### config.mk
export PLATFORM = asap7
export DESIGN_NAME = chatbot_responder_flat
export DESIGN_NICKNAME = d
export VERILOG_FILES = /design/src/rtl/chatbot_responder_if.sv /design/src/rtl/chatbot_responder.sv /design/src/flat_wrapper.sv
export SDC_FILE = /design/constraint.sdc
export NUM_CORES = 1
export LEC_CHECK = 0
export ABC_AREA = 1
export ABC_CLOCK_PERIOD_IN_PS = 315
export BUFFER_PORTS_ARGS = -buffer_cell BUFx4_ASAP7_75t_R
export CAP_MARGIN = 15
export CORE_MARGIN = 2.5
export CORE_UTILIZATION = 38
export CORNER = TC
export CTS_CLUSTER_SIZE = 25
export DETAILED_ROUTE_END_ITERATION = 8
export HOLD_SLACK_MARGIN = 3.0
export PLACE_DENSITY = 0.53
export SKIP_LAST_GASP = 1
export SYNTH_ARGS = -nofsm -noshare
export SYNTH_HDL_FRONTEND = slang
export SYNTH_SLANG_ARGS = --single-unit
### constraint.sdc
# times in ps, capacitances in fF
create_clock -name clk -period 315 [get_ports clk]
set_input_delay 63 -clock clk [delete_from_list [all_inputs] [get_ports clk]]
set_output_delay 63 -clock clk [all_outputs]
set_load 5 [all_outputs]
### src/rtl/chatbot_responder_if.sv
// UART-side parallel bus for chatbot_responder: receive strobe/data in, transmit handshake out.
// master = UART/host side, slave = responder.
interface chatbot_responder_if;
    logic [7:0] rx_byte;
    logic       rx_valid;
    logic       tx_done;
    logic [7:0] tx_byte;
    logic       tx_load;
    logic       busy;
    logic [1:0] resp_code;

    modport master (
        output rx_byte, rx_valid, tx_done,
        input  tx_byte, tx_load, busy, resp_code
    );

    modport slave (
        input  rx_byte, rx_valid, tx_done,
        output tx_byte, tx_load, busy, resp_code
    );
endinterface

### src/rtl/chatbot_responder.sv
// Line-oriented command responder: buffers a line up to CR, answers HI/PING/other with HELLO/PONG/ERR.
// Optional macro CHATBOT_ECHO_EN echoes every byte received while idle before processing it.
module chatbot_responder #(
    parameter int MAX_LEN = 8
) (
    input  logic               clk,
    input  logic               reset,
    chatbot_responder_if.slave bus
);
    localparam int         BUF_D     = (MAX_LEN < 4) ? 4 : MAX_LEN;
    localparam logic [3:0] MAX_LEN_W = 4'(MAX_LEN);
    localparam logic [7:0] CR        = 8'h0D;
    localparam logic [55:0] STR_HELLO = {"HELLO", 8'h0D, 8'h0A};
    localparam logic [47:0] STR_PONG  = {"PONG", 8'h0D, 8'h0A};
    localparam logic [39:0] STR_ERR   = {"ERR", 8'h0D, 8'h0A};

    typedef enum logic [2:0] {
        S_IDLE, S_MATCH, S_LOAD, S_WAIT
`ifdef CHATBOT_ECHO_EN
        , S_ECHO_LOAD, S_ECHO_WAIT
`endif
    } state_t;

    state_t     state_q, state_d;
    logic [3:0] len_q, len_d;
    logic       ovf_q, ovf_d;
    logic [2:0] idx_q, idx_d;
    logic [1:0] code_q, code_d;
    logic [7:0] tx_byte_q, tx_byte_d;
    logic       rx_valid_q, tx_done_q;
    logic       rx_evt, done_evt, is_print, store;
    logic       is_hi, is_ping;
    logic [1:0] match_code;
    logic [7:0] line_q [BUF_D];

    function automatic logic [7:0] rom_char(input logic [1:0] code, input logic [2:0] idx);
        logic [7:0] c;
        case (code)
            2'd1:    c = STR_HELLO[8*(6 - int'(idx)) +: 8];
            2'd2:    c = STR_PONG[8*(5 - int'(idx)) +: 8];
            2'd3:    c = STR_ERR[8*(4 - int'(idx)) +: 8];
            default: c = 8'h00;
        endcase
        return c;
    endfunction

    function automatic logic [2:0] rom_last(input logic [1:0] code);
        logic [2:0] l;
        case (code)
            2'd1:    l = 3'd6;
            2'd2:    l = 3'd5;
            default: l = 3'd4;
        endcase
        return l;
    endfunction

    assign rx_evt   = bus.rx_valid & ~rx_valid_q;
    assign done_evt = bus.tx_done & ~tx_done_q;
    assign is_print = (bus.rx_byte >= 8'h20) && (bus.rx_byte <= 8'h7E);
    assign store    = (state_q == S_IDLE) && rx_evt && is_print && (len_q < MAX_LEN_W);

    // Cells past MAX_LEN exist only so the 4-character PING compare always has operands.
    for (genvar gi = 0; gi < BUF_D; gi++) begin : g_line
        if (gi < MAX_LEN) begin : g_cell
            logic [7:0] ch_q;
            always_ff @(posedge clk) begin
                if (reset)
                    ch_q <= 8'h00;
                else if (store && len_q == 4'(gi))
                    ch_q <= bus.rx_byte;
            end
            assign line_q[gi] = ch_q;
        end else begin : g_pad
            assign line_q[gi] = 8'h00;
        end
    end

    assign is_hi   = !ovf_q && len_q == 4'd2 && line_q[0] == "H" && line_q[1] == "I";
    assign is_ping = !ovf_q && len_q == 4'd4 && line_q[0] == "P" && line_q[1] == "I"
                     && line_q[2] == "N" && line_q[3] == "G";
    assign match_code = is_hi ? 2'd1 : (is_ping ? 2'd2 : 2'd3);

    always_comb begin
        state_d   = state_q;
        len_d     = len_q;
        ovf_d     = ovf_q;
        idx_d     = idx_q;
        code_d    = code_q;
        tx_byte_d = tx_byte_q;
        case (state_q)
            S_IDLE: begin
                if (rx_evt) begin
`ifdef CHATBOT_ECHO_EN
                    tx_byte_d = bus.rx_byte;
                    state_d   = S_ECHO_LOAD;
`else
                    if (bus.rx_byte == CR && len_q != 4'd0)
                        state_d = S_MATCH;
`endif
                    if (is_print) begin
                        if (len_q < MAX_LEN_W) len_d = len_q + 4'd1;
                        else                   ovf_d = 1'b1;
                    end
                end
            end
            S_MATCH: begin
                code_d    = match_code;
                idx_d     = 3'd0;
                tx_byte_d = rom_char(match_code, 3'd0);
                state_d   = S_LOAD;
            end
            S_LOAD: state_d = S_WAIT;
            S_WAIT: begin
                // Only a fresh rising edge of tx_done advances; a level already high is ignored.
                if (done_evt) begin
                    if (idx_q == rom_last(code_q)) begin
                        len_d   = 4'd0;
                        ovf_d   = 1'b0;
                        state_d = S_IDLE;
                    end else begin
                        idx_d     = idx_q + 3'd1;
                        tx_byte_d = rom_char(code_q, idx_q + 3'd1);
                        state_d   = S_LOAD;
                    end
                end
            end
`ifdef CHATBOT_ECHO_EN
            S_ECHO_LOAD: state_d = S_ECHO_WAIT;
            S_ECHO_WAIT: begin
                if (done_evt)
                    state_d = (tx_byte_q == CR && len_q != 4'd0) ? S_MATCH : S_IDLE;
            end
`endif
            default: state_d = S_IDLE;
        endcase
    end

    always_ff @(posedge clk) begin
        rx_valid_q <= bus.rx_valid;
        tx_done_q  <= bus.tx_done;
        if (reset) begin
            state_q   <= S_IDLE;
            len_q     <= 4'd0;
            ovf_q     <= 1'b0;
            idx_q     <= 3'd0;
            code_q    <= 2'd0;
            tx_byte_q <= 8'h00;
        end else begin
            state_q   <= state_d;
            len_q     <= len_d;
            ovf_q     <= ovf_d;
            idx_q     <= idx_d;
            code_q    <= code_d;
            tx_byte_q <= tx_byte_d;
        end
    end

`ifdef CHATBOT_ECHO_EN
    assign bus.tx_load = (state_q == S_LOAD) || (state_q == S_ECHO_LOAD);
`else
    assign bus.tx_load = (state_q == S_LOAD);
`endif
    assign bus.tx_byte   = tx_byte_q;
    assign bus.busy      = (state_q != S_IDLE);
    assign bus.resp_code = code_q;
endmodule

### src/flat_wrapper.sv
// flat-port wrapper written by rule: the top's interface ports become plain ports
module chatbot_responder_flat 
#(
    parameter int MAX_LEN = 8
)
  (clk, reset, bus_rx_byte, bus_rx_valid, bus_tx_done, bus_tx_byte, bus_tx_load, bus_busy, bus_resp_code);
  chatbot_responder_if bus_i ();
  input  logic clk;
  input  logic reset;
  input wire logic [$bits(bus_i.rx_byte)-1:0] bus_rx_byte;
  input wire logic [$bits(bus_i.rx_valid)-1:0] bus_rx_valid;
  input wire logic [$bits(bus_i.tx_done)-1:0] bus_tx_done;
  output wire logic [$bits(bus_i.tx_byte)-1:0] bus_tx_byte;
  output wire logic [$bits(bus_i.tx_load)-1:0] bus_tx_load;
  output wire logic [$bits(bus_i.busy)-1:0] bus_busy;
  output wire logic [$bits(bus_i.resp_code)-1:0] bus_resp_code;
  assign bus_i.rx_byte = bus_rx_byte;
  assign bus_i.rx_valid = bus_rx_valid;
  assign bus_i.tx_done = bus_tx_done;
  assign bus_tx_byte = bus_i.tx_byte;
  assign bus_tx_load = bus_i.tx_load;
  assign bus_busy = bus_i.busy;
  assign bus_resp_code = bus_i.resp_code;
  chatbot_responder #(.MAX_LEN(MAX_LEN)) u_core (.clk(clk), .reset(reset), .bus(bus_i));
endmodule
Word level (Yosys, flattened, before mapping)
Index checks and enable logic that the tools add are counted.
Storage, ports and cells
  bits in latches: 0
  memory bits (read-only): 0
  memory bits (writable): 0
  memories: 0
  word-level logic and storage cells: 113
  bits of input ports: 12
  bits in registers: 55
Cells by class
  divide/modulo/power cells: 0
  $add $sub $neg: 5
  $lt $le $gt $ge: 3
  reduce and logical (&&, ||, !) cells: 28
  shift operators: 3
  equality and inequality tests: 28
  multipliers: 0
  multiplexer cells: 30
  bitwise operators: 4
Operator list (count)
  56-bit by 32-bit indexed part select with 8-bit output, first input constant: 1
  48-bit by 32-bit indexed part select with 8-bit output, first input constant: 1
  8-bit by 7-bit equality test with 1-bit output, second input constant: 5
  40-bit by 32-bit indexed part select with 8-bit output, first input constant: 1
  8-bit one-hot mux with 3 select lines: 1
  3-bit two-way mux: 7
  7-bit one-hot mux with 3 select lines: 1
  4-bit two-way mux: 5
  1-bit logical AND: 17
  8-bit two-way mux: 2
  8-bit one-hot mux with 2 select lines: 1
  3-bit one-hot mux with 4 select lines: 1
  6-bit AND reduction: 2
  3-bit by 3-bit subtractor with 4-bit output, first input constant: 3
  2-bit equality test, second input constant: 4
  4-bit by 2-bit equality test with 1-bit output, second input constant: 2
  8-bit by 4-bit equality test with 1-bit output, second input constant: 1
  8-bit by 6-bit >= comparator with 1-bit output, second input constant: 1
  8-bit by 7-bit less-or-equal comparator with 1-bit output, second input constant: 1
  2-bit by 1-bit inequality test with 1-bit output, second input constant: 4
  2-bit inequality test, second input constant: 4
  4-bit one-hot mux with 2 select lines: 1
  3-bit by 2-bit equality test with 1-bit output, second input constant: 2
  1-bit two-way mux: 6
  other kinds (21): 27

Logic depth before layout (Yosys ltp)
Gate-level depths: netlist of run 1.
  word-level depth: 11
  gate-level depth with buffers: 10
  gate-level depth less buffers: 9

Least setup slack after synthesis of run 1
Ideal clock, no wire load.
  kind: reg-to-reg
  start point: register u_core.code_q[0] (netlist: u_core.bus.resp_code[0])
  end point: register u_core.tx_byte_q[0] (netlist: u_core.bus.tx_byte[0])
  arrival: 250.3 ps
  period minus slack after synthesis: 271.6 ps
  required time: 293.7 ps
  stages on the path, launching flop included: 9
  path buffers: 0
  library setup time: 21.3 ps
  setup slack: 43.4 ps
  cells stage by stage: DFFHQNx1 > INVx4 > NAND2x2 > NAND2x2 > NAND2x1 > NOR2x1 > AOI21x1 > OAI21x1 > AOI21x1
On the way
  word-level cells in the longest chain between the ends: 7
Ends and longest elaborated chain
  start, declared: RTL line chatbot_responder.sv:28  | logic [1:0] code_q, code_d;
  start signal, assigned: RTL line chatbot_responder.sv:153  | code_q <= code_d;
  2-bit equality test / 2-bit by 1-bit equality test with 1-bit output (equally long branches): RTL line chatbot_responder.sv:38, chatbot_responder.sv:49
  2-bit one-hot mux with 2 select lines: RTL line chatbot_responder.sv:49  | case (code)
  3-bit two-way mux: RTL line chatbot_responder.sv:115  | if (done_evt) begin
  3-bit two-way mux: RTL line chatbot_responder.sv:90  | case (state_q)
  3-bit equality test: RTL line chatbot_responder.sv:116  | if (idx_q == rom_last(code_q)) begin
  2-bit inequality test (no source line)
  3-bit AND reduction (no source line)
  end signal, assigned: RTL line chatbot_responder.sv:154  | tx_byte_q <= tx_byte_d;
  end, declared: RTL line chatbot_responder.sv:29  | logic [7:0] tx_byte_q, tx_byte_d;
Several ways; a longest one is shown, not always the timed one. The select of a mux whose other input is x is not followed.
A chain may end at the register's enable or synchronous reset.

Worst setup path in the final report of run 1
  start point: register u_core.code_q[1] (netlist: u_core.bus.resp_code[1])
  end point: register u_core.tx_byte_q[4] (netlist: u_core.bus.tx_byte[4])
Same word-level chain as after synthesis.

==> impl_metrics.ini, run 1 <==
[run_status]
status = completed

[placed_design]
numPortBuffers = 21
dp_slack_ps = 19.3
place.gp.congestion = 0.555
dp_hpwl_um = 714
dp_cells = 504

[setup_path]
cp_common_cell = AOI21x1
crit_buf_inv = 1
endpoint_kind = register
cp_slowest_cell = DFFHQNx1
crit_required_ps = 366
start_kind = register
critPathMaxFanout = 7
crit_family = compound AO/OA/AOI/OAI gates
cp_slowest_stage_delay_ps = 92
crit_type = reg -> reg
arrival_ps = 338
crit_chain = INVx6 > NAND2x2 > AOI21x1 > NAND2x1 > NOR2x1 > AOI21x1 > OAI21x1 > AOI21x1

[routing]
postRouteWirelength_um = 908
drc_errors = 0
num_vias = 3112
drt-initial-drc-count = 58
avgViaCountPerCell = 6.08
drtAntennaViolNets = 0
wl_per_cell_um = 1.77
drtPass1Iterations = 2

[pwr]
vdd_drop_max_uv = 2160
p_sw_share_pct = 28.2
p_switching_uw = 97.9
powerDensity_mw_per_mm2 = 6430
p_int_uw = 249
leakage_nw = 50.9
clockPowerShare_pct = 30.8
combPwrFrac_pct = 12.1
seq_power_share_pct = 57.1

[sta]
clock.fmax_mhz = 3490
grt_setup_unrepaired = no
fin_crit_sh_pct = 91.0
drv_slew = 0
fin_tns_setup_ps = 0
max_slew_margin_pct = 58.6
finalSetupViolations = 0
worst_slack_ps = 28.2
hold_violations = 0
tightestPinTransition_ps = 132
fin_worst_skew_ps = 5.05
fin_crit_ps = 287

[floorplanning]
fp.dieH_um = 16.5
die_area_um2 = 272
ios = 24
die_w_um = 16.5
core_um2 = 127
initial_core_util_pct = 39.6
row_count = 41

[clock_network]
cts_inserted_buffers = 5
cts_tree = done
ctsHoldBuffers = 0
cts-root-buf = BUFx4
path_clk_slew_ps = 32
cts_resized = 0
clock_latency_ps = 62
cts.sinks = 52
ctsLongestPathBuffers = 2
cts_setup_buffers = 0
h-tree-depth = 2

[synthesis]
yosysWarnings = 1
synth-seq-cells = 52
yosys-top-cells-area = DFFHQNx1 30%, OAI21x1 10%, NOR2x1 8.9%, AOI21x1 7.9%, NAND2x1 6.8%
seq_area_frac_synth_pct = 30.2
synth_cells = 412
synth_area_um2 = 50.2
yosysUniqueCellTypes = 33
synth_top_area_share_pct = 30.2
yosysTopAreaCell = DFFHQNx1
synth_area_per_cell_um2 = 0.122

[final_layout]
layout-drive-gt1-share_pct = 25.8
num_antenna_cells = 0
syn2layout_area_growth_pct = 7.40
fin_util_pct = 42.6
instances_no_fill = 512
fin_nets = 441

[job]
cap_violations = 0

[global_route]
grt_pass1_vias = 2986
grt_usage_pct = 4.27
grt_max_degree = 18
grt-ovfl-total = 0
grt_first_pass_wirelength_um = 1470

[min_path]
hold_path.class = in -> reg
layout by cell type, fill, tap and decap left out, drive strengths merged, types with 2 or more instances in the layout:
| cell | count |
|---|---|
| NAND3 | 11 |
| OA21 | 9 |
| AO21 | 7 |
| NAND2 | 47 |
| AND4 | 2 |
| AND2 | 33 |
| BUF | 37 |
| OAI21 | 45 |
| OA211 | 2 |
| TIELO | 2 |
| OR3 | 12 |
| DFFHQN | 52 |
| AOI21 | 34 |
| NOR2 | 59 |
| INV | 63 |
| AND3 | 9 |
power groups by stage:
| stage | combinational (mW) | sequential (mW) | clock (mW) |
|---|---|---|---|
| after floorplan | 0.0375 | 0.207 | 0 |
| after CTS | 0.0422 | 0.198 | 0.110 |
| after global routing | 0.0443 | 0.198 | 0.116 |
| after global placement | 0.0421 | 0.207 | 0 |
| after detailed placement | 0.0422 | 0.207 | 0 |
| final | 0.0418 | 0.198 | 0.107 |
cell usage after synthesis:
| cell | number |
|---|---|
| INVx1 | 56 |
| DFFHQNx1 | 52 |
| NOR2x1 | 51 |
| OAI21x1 | 45 |
| NAND2x1 | 39 |
| AOI21x1 | 34 |
| AND2x2 | 25 |
| OR3x1 | 12 |
| NAND3x1 | 11 |
| OA21x2 | 9 |
| AND2x4 | 8 |
| NAND2x2 | 8 |
| NOR2x2 | 8 |
| AO21x1 | 7 |
| BUFx2 | 7 |
| AND3x1 | 6 |
| BUFx4f | 5 |
| BUFx3 | 4 |
| AND3x4 | 3 |
| BUFx12f | 3 |
| BUFx6f | 3 |
| INVx2 | 3 |
| AND4x1 | 2 |
| OA211x2 | 2 |
| AOI211x1 | 1 |
| INVx4 | 1 |
| INVx6 | 1 |
| NOR3x1 | 1 |
| OR2x2 | 1 |
| OR4x1 | 1 |
| TIELOx1 | 1 |
| XNOR2x2 | 1 |
| XOR2x2 | 1 |
layout make-up:
class	instances	area [µm²]
tie	2	0.0875
clock buffer	6	0.627
inverter	61	2.84
fill	668	72.8
tap	82	2.39
timing repair buffer	31	3.13
sequential	52	15.2
clock inverter	2	0.175
multi-input combinational	276	29.5
flip-flops by register name, indices dropped and copies added, names as in the netlist:
| register | cells |
|---|---|
| u_core.tx_done_q | 1 |
| u_core.ovf_q | 1 |
| u_core.bus.tx_byte | 6 |
| u_core.idx_q | 3 |
| u_core.rx_valid_q | 1 |
| u_core.bus.resp_code | 2 |
| u_core.g_line.g_cell.ch_q | 32 |
| u_core.len_q | 4 |
| u_core.state_q | 2 |
worst reg2reg max path, delay by kind of cell, from the launching register on:
kind	cells	stage delay [ps]
buf+inv	1	20
simple gates	3	65
flops	1	92
compound gates	4	98
metal layers:
metal,GRT usage [%],wire length (µm),vias up
M1,-,-,1323
M2,9.07,368,1689
M3,8.66,456,83
M4,1.84,62,17
M5,1.13,20,0
M6,0,0,0
M7,0,0,-
kinds of logic after synthesis:
| group | synth area share, % |
|---|---|
| buffers and inverters | 10.9 |
| AND/OR/NAND/NOR | 36.0 |
| other | 0.0871 |
| XOR/XNOR | 0.638 |
| AO/OA/AOI/OAI | 22.2 |
| flip-flops | 30.2 |
stage by stage:
step / power [mW] / area [µm²] / hold slack (ps)
global route: 0.358 / 54.0 / 4.47
floorplan: 0.244 / 50.3 / 51.5
CTS: 0.350 / 54.0 / 6.31
global placement: 0.249 / 53.2 / 53.3
detailed placement: 0.249 / 53.2 / 53.6
finish: 0.347 / 54.0 / 8.28
path summary, 6_finish.rpt:
| check | from | end | cells after the start | slack (ps) |
|---|---|---|---|---|
| max | u_core.bus.resp_code[1] | u_core.bus.tx_byte[4] | 8 | 28 |
| min | bus_tx_done | u_core.tx_done_q | 1 | 8 |
| max reg2reg | u_core.bus.resp_code[1] | u_core.bus.tx_byte[4] | 8 | 28 |
| min reg2reg | u_core.bus.tx_byte[6] | u_core.bus.tx_byte[6] | 1 | 53 |
Note: power is estimated with default switching activity, not from simulation.
==> run 2: changes to the inputs <==
- REMOVE_ABC_BUFFERS: unset -> 1
==> impl_metrics.ini, run 2 (synthesized netlist as in run 1, its figures left out) <==
[final_layout]
fillers = 680
fin_nets = 441
final_cell_mix = 55 x INVx1, 52 x DFFHQNx1, 51 x NOR2x1
final_common_cell = INVx1
num_antenna_cells = 0
syn2layout_area_growth_pct = 7.34
regMostFlops = u_core.g_line.g_cell.ch_q
largest_reg_flops = 32
layout-drive-gt1-share_pct = 25.8
instances_no_fill = 512

[min_path]
hold_start = bus_tx_done
hold_path.class = in -> reg
min_path_cells = 1
hold_end = u_core.tx_done_q

[global_route]
grt_max_degree = 18
grt_usage_pct = 4.29
grt_pass1_vias = 2986
grt_first_pass_wirelength_um = 1480
grt-ovfl-total = 0

[routing]
drt-initial-drc-count = 111
postRouteWirelength_um = 895
avgViaCountPerCell = 5.88
drtPass1Iterations = 6
drc_errors = 0
wl_per_cell_um = 1.75
num_vias = 3010
drtAntennaViolNets = 0

[sta]
tightestPinTransition_ps = 134
hold_violations = 0
grt_setup_unrepaired = no
finalSetupViolations = 0
fin_worst_skew_ps = 4.09
fin_crit_ps = 287
fin_tns_setup_ps = 0
max_slew_margin_pct = 58.0
drv_slew = 0
clock.fmax_mhz = 3480
fin_crit_sh_pct = 91.1

[pwr]
clockPowerShare_pct = 30.1
p_int_uw = 252
p_switching_uw = 91.4
combPwrFrac_pct = 12.2
vdd_drop_max_uv = 2270
powerDensity_mw_per_mm2 = 6370
leakage_nw = 50.9
seq_power_share_pct = 57.7
p_sw_share_pct = 26.6

[clock_network]
cts_inserted_buffers = 5
cts_resized = 0
ctsLongestPathBuffers = 2
cts-root-buf = BUFx4
cts.sinks = 52
h-tree-depth = 2
clock_latency_ps = 60
cts_tree = done
ctsHoldBuffers = 0
path_clk_slew_ps = 29
cts_setup_buffers = 0

[setup_path]
critPathMaxFanout = 4
start_kind = register
arrival_ps = 224
cp_slowest_stage_delay_ps = 68
r2r-start = u_core.bus.resp_code[0]
ff2ff_path_depth = 8
r2r_end = u_core.bus.tx_byte[2]
cp_slowest_cell = DFFHQNx1
crit_chain = AND2x2 > INVx1 > BUFx4
crit_type = reg -> out
crit_required_ps = 252
r2r_slack_ps = 29
endpoint_kind = primary output

[floorplanning]
ios = 24
die_w_um = 16.5
die_area_um2 = 272
core_um2 = 127
initial_core_util_pct = 39.6
row_count = 41
fp.dieH_um = 16.5

[job]
cap_violations = 0

[placed_design]
place.gp.congestion = 0.541
numPortBuffers = 21
dp_cells = 504
dp_hpwl_um = 707

[run_status]
status = completed
==> run 2: changes by cell type in the layout (fill, tap and decap cells not counted) <==
cell,change
BUFx2,+2
INVx3,-1
INVx5,-1
==> run 2: worst max-delay path by stage <==
stage | start | end | slack, ps | depth (start not counted)
finish | u_core.state_q[1] | bus_busy | 28 | 3
global route | u_core.bus.resp_code[0] | u_core.bus.tx_byte[0] | 14 | 8
CTS | u_core.state_q[1] | bus_busy | 25 | 3
detailed placement | bus_rx_valid | u_core.g_line[2].g_cell.ch_q[7] | 21 | 7
global placement | bus_rx_byte[6] | u_core.g_line[3].g_cell.ch_q[1] | 22 | 9
floorplan | reset | u_core.bus.resp_code[1] | 7 | 3
==> run 2: routing by layer <==
| metal | vias up | GRT usage (%) | routed length (µm) |
|---|---|---|---|
| M1 | 1323 | - | - |
| M2 | 1590 | 9.37 | 375 |
| M3 | 78 | 8.50 | 437 |
| M4 | 19 | 1.74 | 55 |
| M5 | 0 | 1.25 | 27 |
| M6 | 0 | 0 | 0 |
| M7 | - | 0 | 0 |
==> run 2: cell type report <==
type	count	area, µm²	share of cell area (%)
multi-input combinational	276	29.5	54.8
sequential	52	15.2	28.1
timing repair buffer	31	3.13	5.81
inverter	61	2.84	5.27
tap	82	2.39	4.43
clock buffer	8	0.773	1.43
tie	2	0.0875	0.162
==> run 2: stage by stage <==
stage	hold WS [ps]	util, %	cell area, µm²	total power [mW]	setup WS [ps]
2_1_floorplan	51.6	-	47.6	0.237	6.80
3_3_place_gp	53.4	41.9	53.2	0.249	22.0
3_5_place_dp	54.4	41.9	53.2	0.249	21.2
4_1_cts	7.57	42.6	53.9	0.347	24.8
5_1_grt	4.56	42.6	53.9	0.355	13.6
6_report	9.70	42.6	53.9	0.343	28.0
==> run 2: worst max-delay path, delay by kind of cell, from the launching register on <==
family | cells | cell delay [ps]
buf+inv | 2 | 61
flops | 1 | 68
simple gates | 1 | 33
==> run 2: power by group through the flow <==
| stage | Sequential [mW] | Combinational [mW] | Clock (mW) |
|---|---|---|---|
| final | 0.198 | 0.0419 | 0.103 |
| after global routing | 0.198 | 0.0442 | 0.113 |
| after detailed placement | 0.207 | 0.0423 | 0 |
| after CTS | 0.198 | 0.0424 | 0.106 |
| after floorplan | 0.207 | 0.0302 | 0 |
| after global placement | 0.207 | 0.0422 | 0 |
==> run 3: changes to the inputs <==
==> constraint.sdc (replaced) <==
# times in ps, capacitances in fF
create_clock -name clk -period 315 [get_ports clk]
set_input_delay 15.75 -clock clk [delete_from_list [all_inputs] [get_ports clk]]
set_output_delay 15.75 -clock clk [all_outputs]
set_load 5 [all_outputs]
==> impl_metrics.ini, run 3 (synthesized netlist as in run 1, its figures left out) <==
[routing]
wl_m3_um = 451
drtAntennaViolNets = 0
drt-initial-drc-count = 101
postRouteWirelength_um = 907
drtPass1Iterations = 4
drc_errors = 0
num_vias = 3126
wl_per_cell_um = 1.72
dr_wl_m4_um = 52
drt-m2-wl_um = 373
avgViaCountPerCell = 5.94

[placed_design]
place_area_um2 = 52.8
dp_cells = 501
dp_slack_ps = 26.1
dp_hpwl_um = 692
place.gp.congestion = 0.538
numPortBuffers = 21

[sta]
finalSetupViolations = 0
max_slew_margin_pct = 58.7
drv_slew = 0
fin_crit_sh_pct = 90.9
fin_crit_ps = 286
clock.fmax_mhz = 3490
fin_worst_skew_ps = 3.36
fin_hold_ws_ps = 4.99
hold_violations = 0
worst_slack_ps = 28.6
grt_setup_unrepaired = no
tightestPinTransition_ps = 132
fin_tns_setup_ps = 0

[job]
cap_violations = 0

[final_layout]
fillers = 700
syn2layout_area_growth_pct = 9.05
largest_reg_flops = 32
fin_nets = 455
fin_area_um2 = 54.8
final_common_cell = INVx1
layout-drive-gt1-share_pct = 28.2
regMostFlops = u_core.g_line.g_cell.ch_q
final_cell_mix = 55 x INVx1, 52 x DFFHQNx1, 51 x NOR2x1
instances_no_fill = 526
num_antenna_cells = 0
fin_util_pct = 43.2

[clock_network]
cts-root-buf = BUFx4
cts_tree = done
h-tree-depth = 2
path_clk_slew_ps = 28
cts.sinks = 52
cts_setup_buffers = 0
clock_latency_ps = 61
cts_inserted_buffers = 5
ctsLongestPathBuffers = 2

[global_route]
grt_usage_pct = 4.22
grt-ovfl-total = 0
grt_pass1_vias = 3066
grt_first_pass_wirelength_um = 1450
grt_max_degree = 23

[setup_path]
r2r_slack_ps = 29
ff2ff_path_depth = 8
r2r-start = u_core.bus.resp_code[1]
arrival_ps = 337
critPathMaxFanout = 7
r2r_end = u_core.bus.tx_byte[2]
endpoint_kind = register
crit_type = reg -> reg
crit_start = u_core.bus.resp_code[1]
crit_required_ps = 365
start_kind = register

[min_path]
hold_end = u_core.bus.tx_byte[1]
hold_start = reset
min_path_cells = 3
hold_path.class = in -> reg

[floorplanning]
ios = 24
initial_core_util_pct = 39.6
die_w_um = 16.5
row_count = 41
die_area_um2 = 272
fp.dieH_um = 16.5
core_um2 = 127

[pwr]
total_power_uw = 346
powerDensity_mw_per_mm2 = 6320
leakage_nw = 51.3
vdd_drop_max_uv = 2290

[run_status]
status = completed
## run 3: cell types whose count changed in the layout (fill, tap and decap cells not counted)
cell    change
BUFx2      +17
BUFx3       -1
BUFx6f      -2
## run 3: worst max-delay path, cell delays in order (launching register included)
cell	delay [ps]
DFFHQNx1	92
INVx6	20
NAND2x2	20
AOI21x1	19
NAND2x1	24
NOR2x1	19
AOI21x1	42
OAI21x1	20
AOI21x1	16
## run 3: worst max-delay path by stage
stage | endpoint | cells after the start
after floorplan | u_core.bus.tx_byte[3] | 8
after global placement | u_core.bus.tx_byte[0] | 8
after detailed placement | u_core.bus.tx_byte[2] | 8
after CTS | u_core.bus.tx_byte[2] | 8
after global routing | u_core.bus.tx_byte[2] | 8
final | u_core.bus.tx_byte[2] | 8
## run 3: area by class of cell
type,count,area (µm²),share of cell area (%)
inverters,61,2.84,5.19
multi-input cells,276,29.5,53.9
tie cells,2,0.0875,0.160
well taps,82,2.39,4.36
repair buffers,45,3.99,7.29
flip-flops and latches,52,15.2,27.7
clock buffers,8,0.773,1.41
## run 3: metal layers
metal / part of all wire (%) / vias up / global-route usage [%]
M4: 5.7 / 19 / 1.65
M1: - / 1351 / -
M6: 0 / 4 / 0
M7: 0.22 / - / 0
M5: 2.9 / 4 / 1.24
M3: 50 / 69 / 8.71
M2: 41 / 1679 / 8.86
## run 3: where the power goes
part           internal [mW]  switching [mW]  total [mW]
Combinational         0.0166          0.0279      0.0445
Sequential             0.197         0.00160       0.198
Clock                 0.0409          0.0627       0.104
## run 3: repair_timing
item                                    in CTS  in global routing
resized for setup                            0                  0
endpoints found under the hold margin       39                  0
endpoints found under the setup margin       0                  0
hold buffers                                17                  0
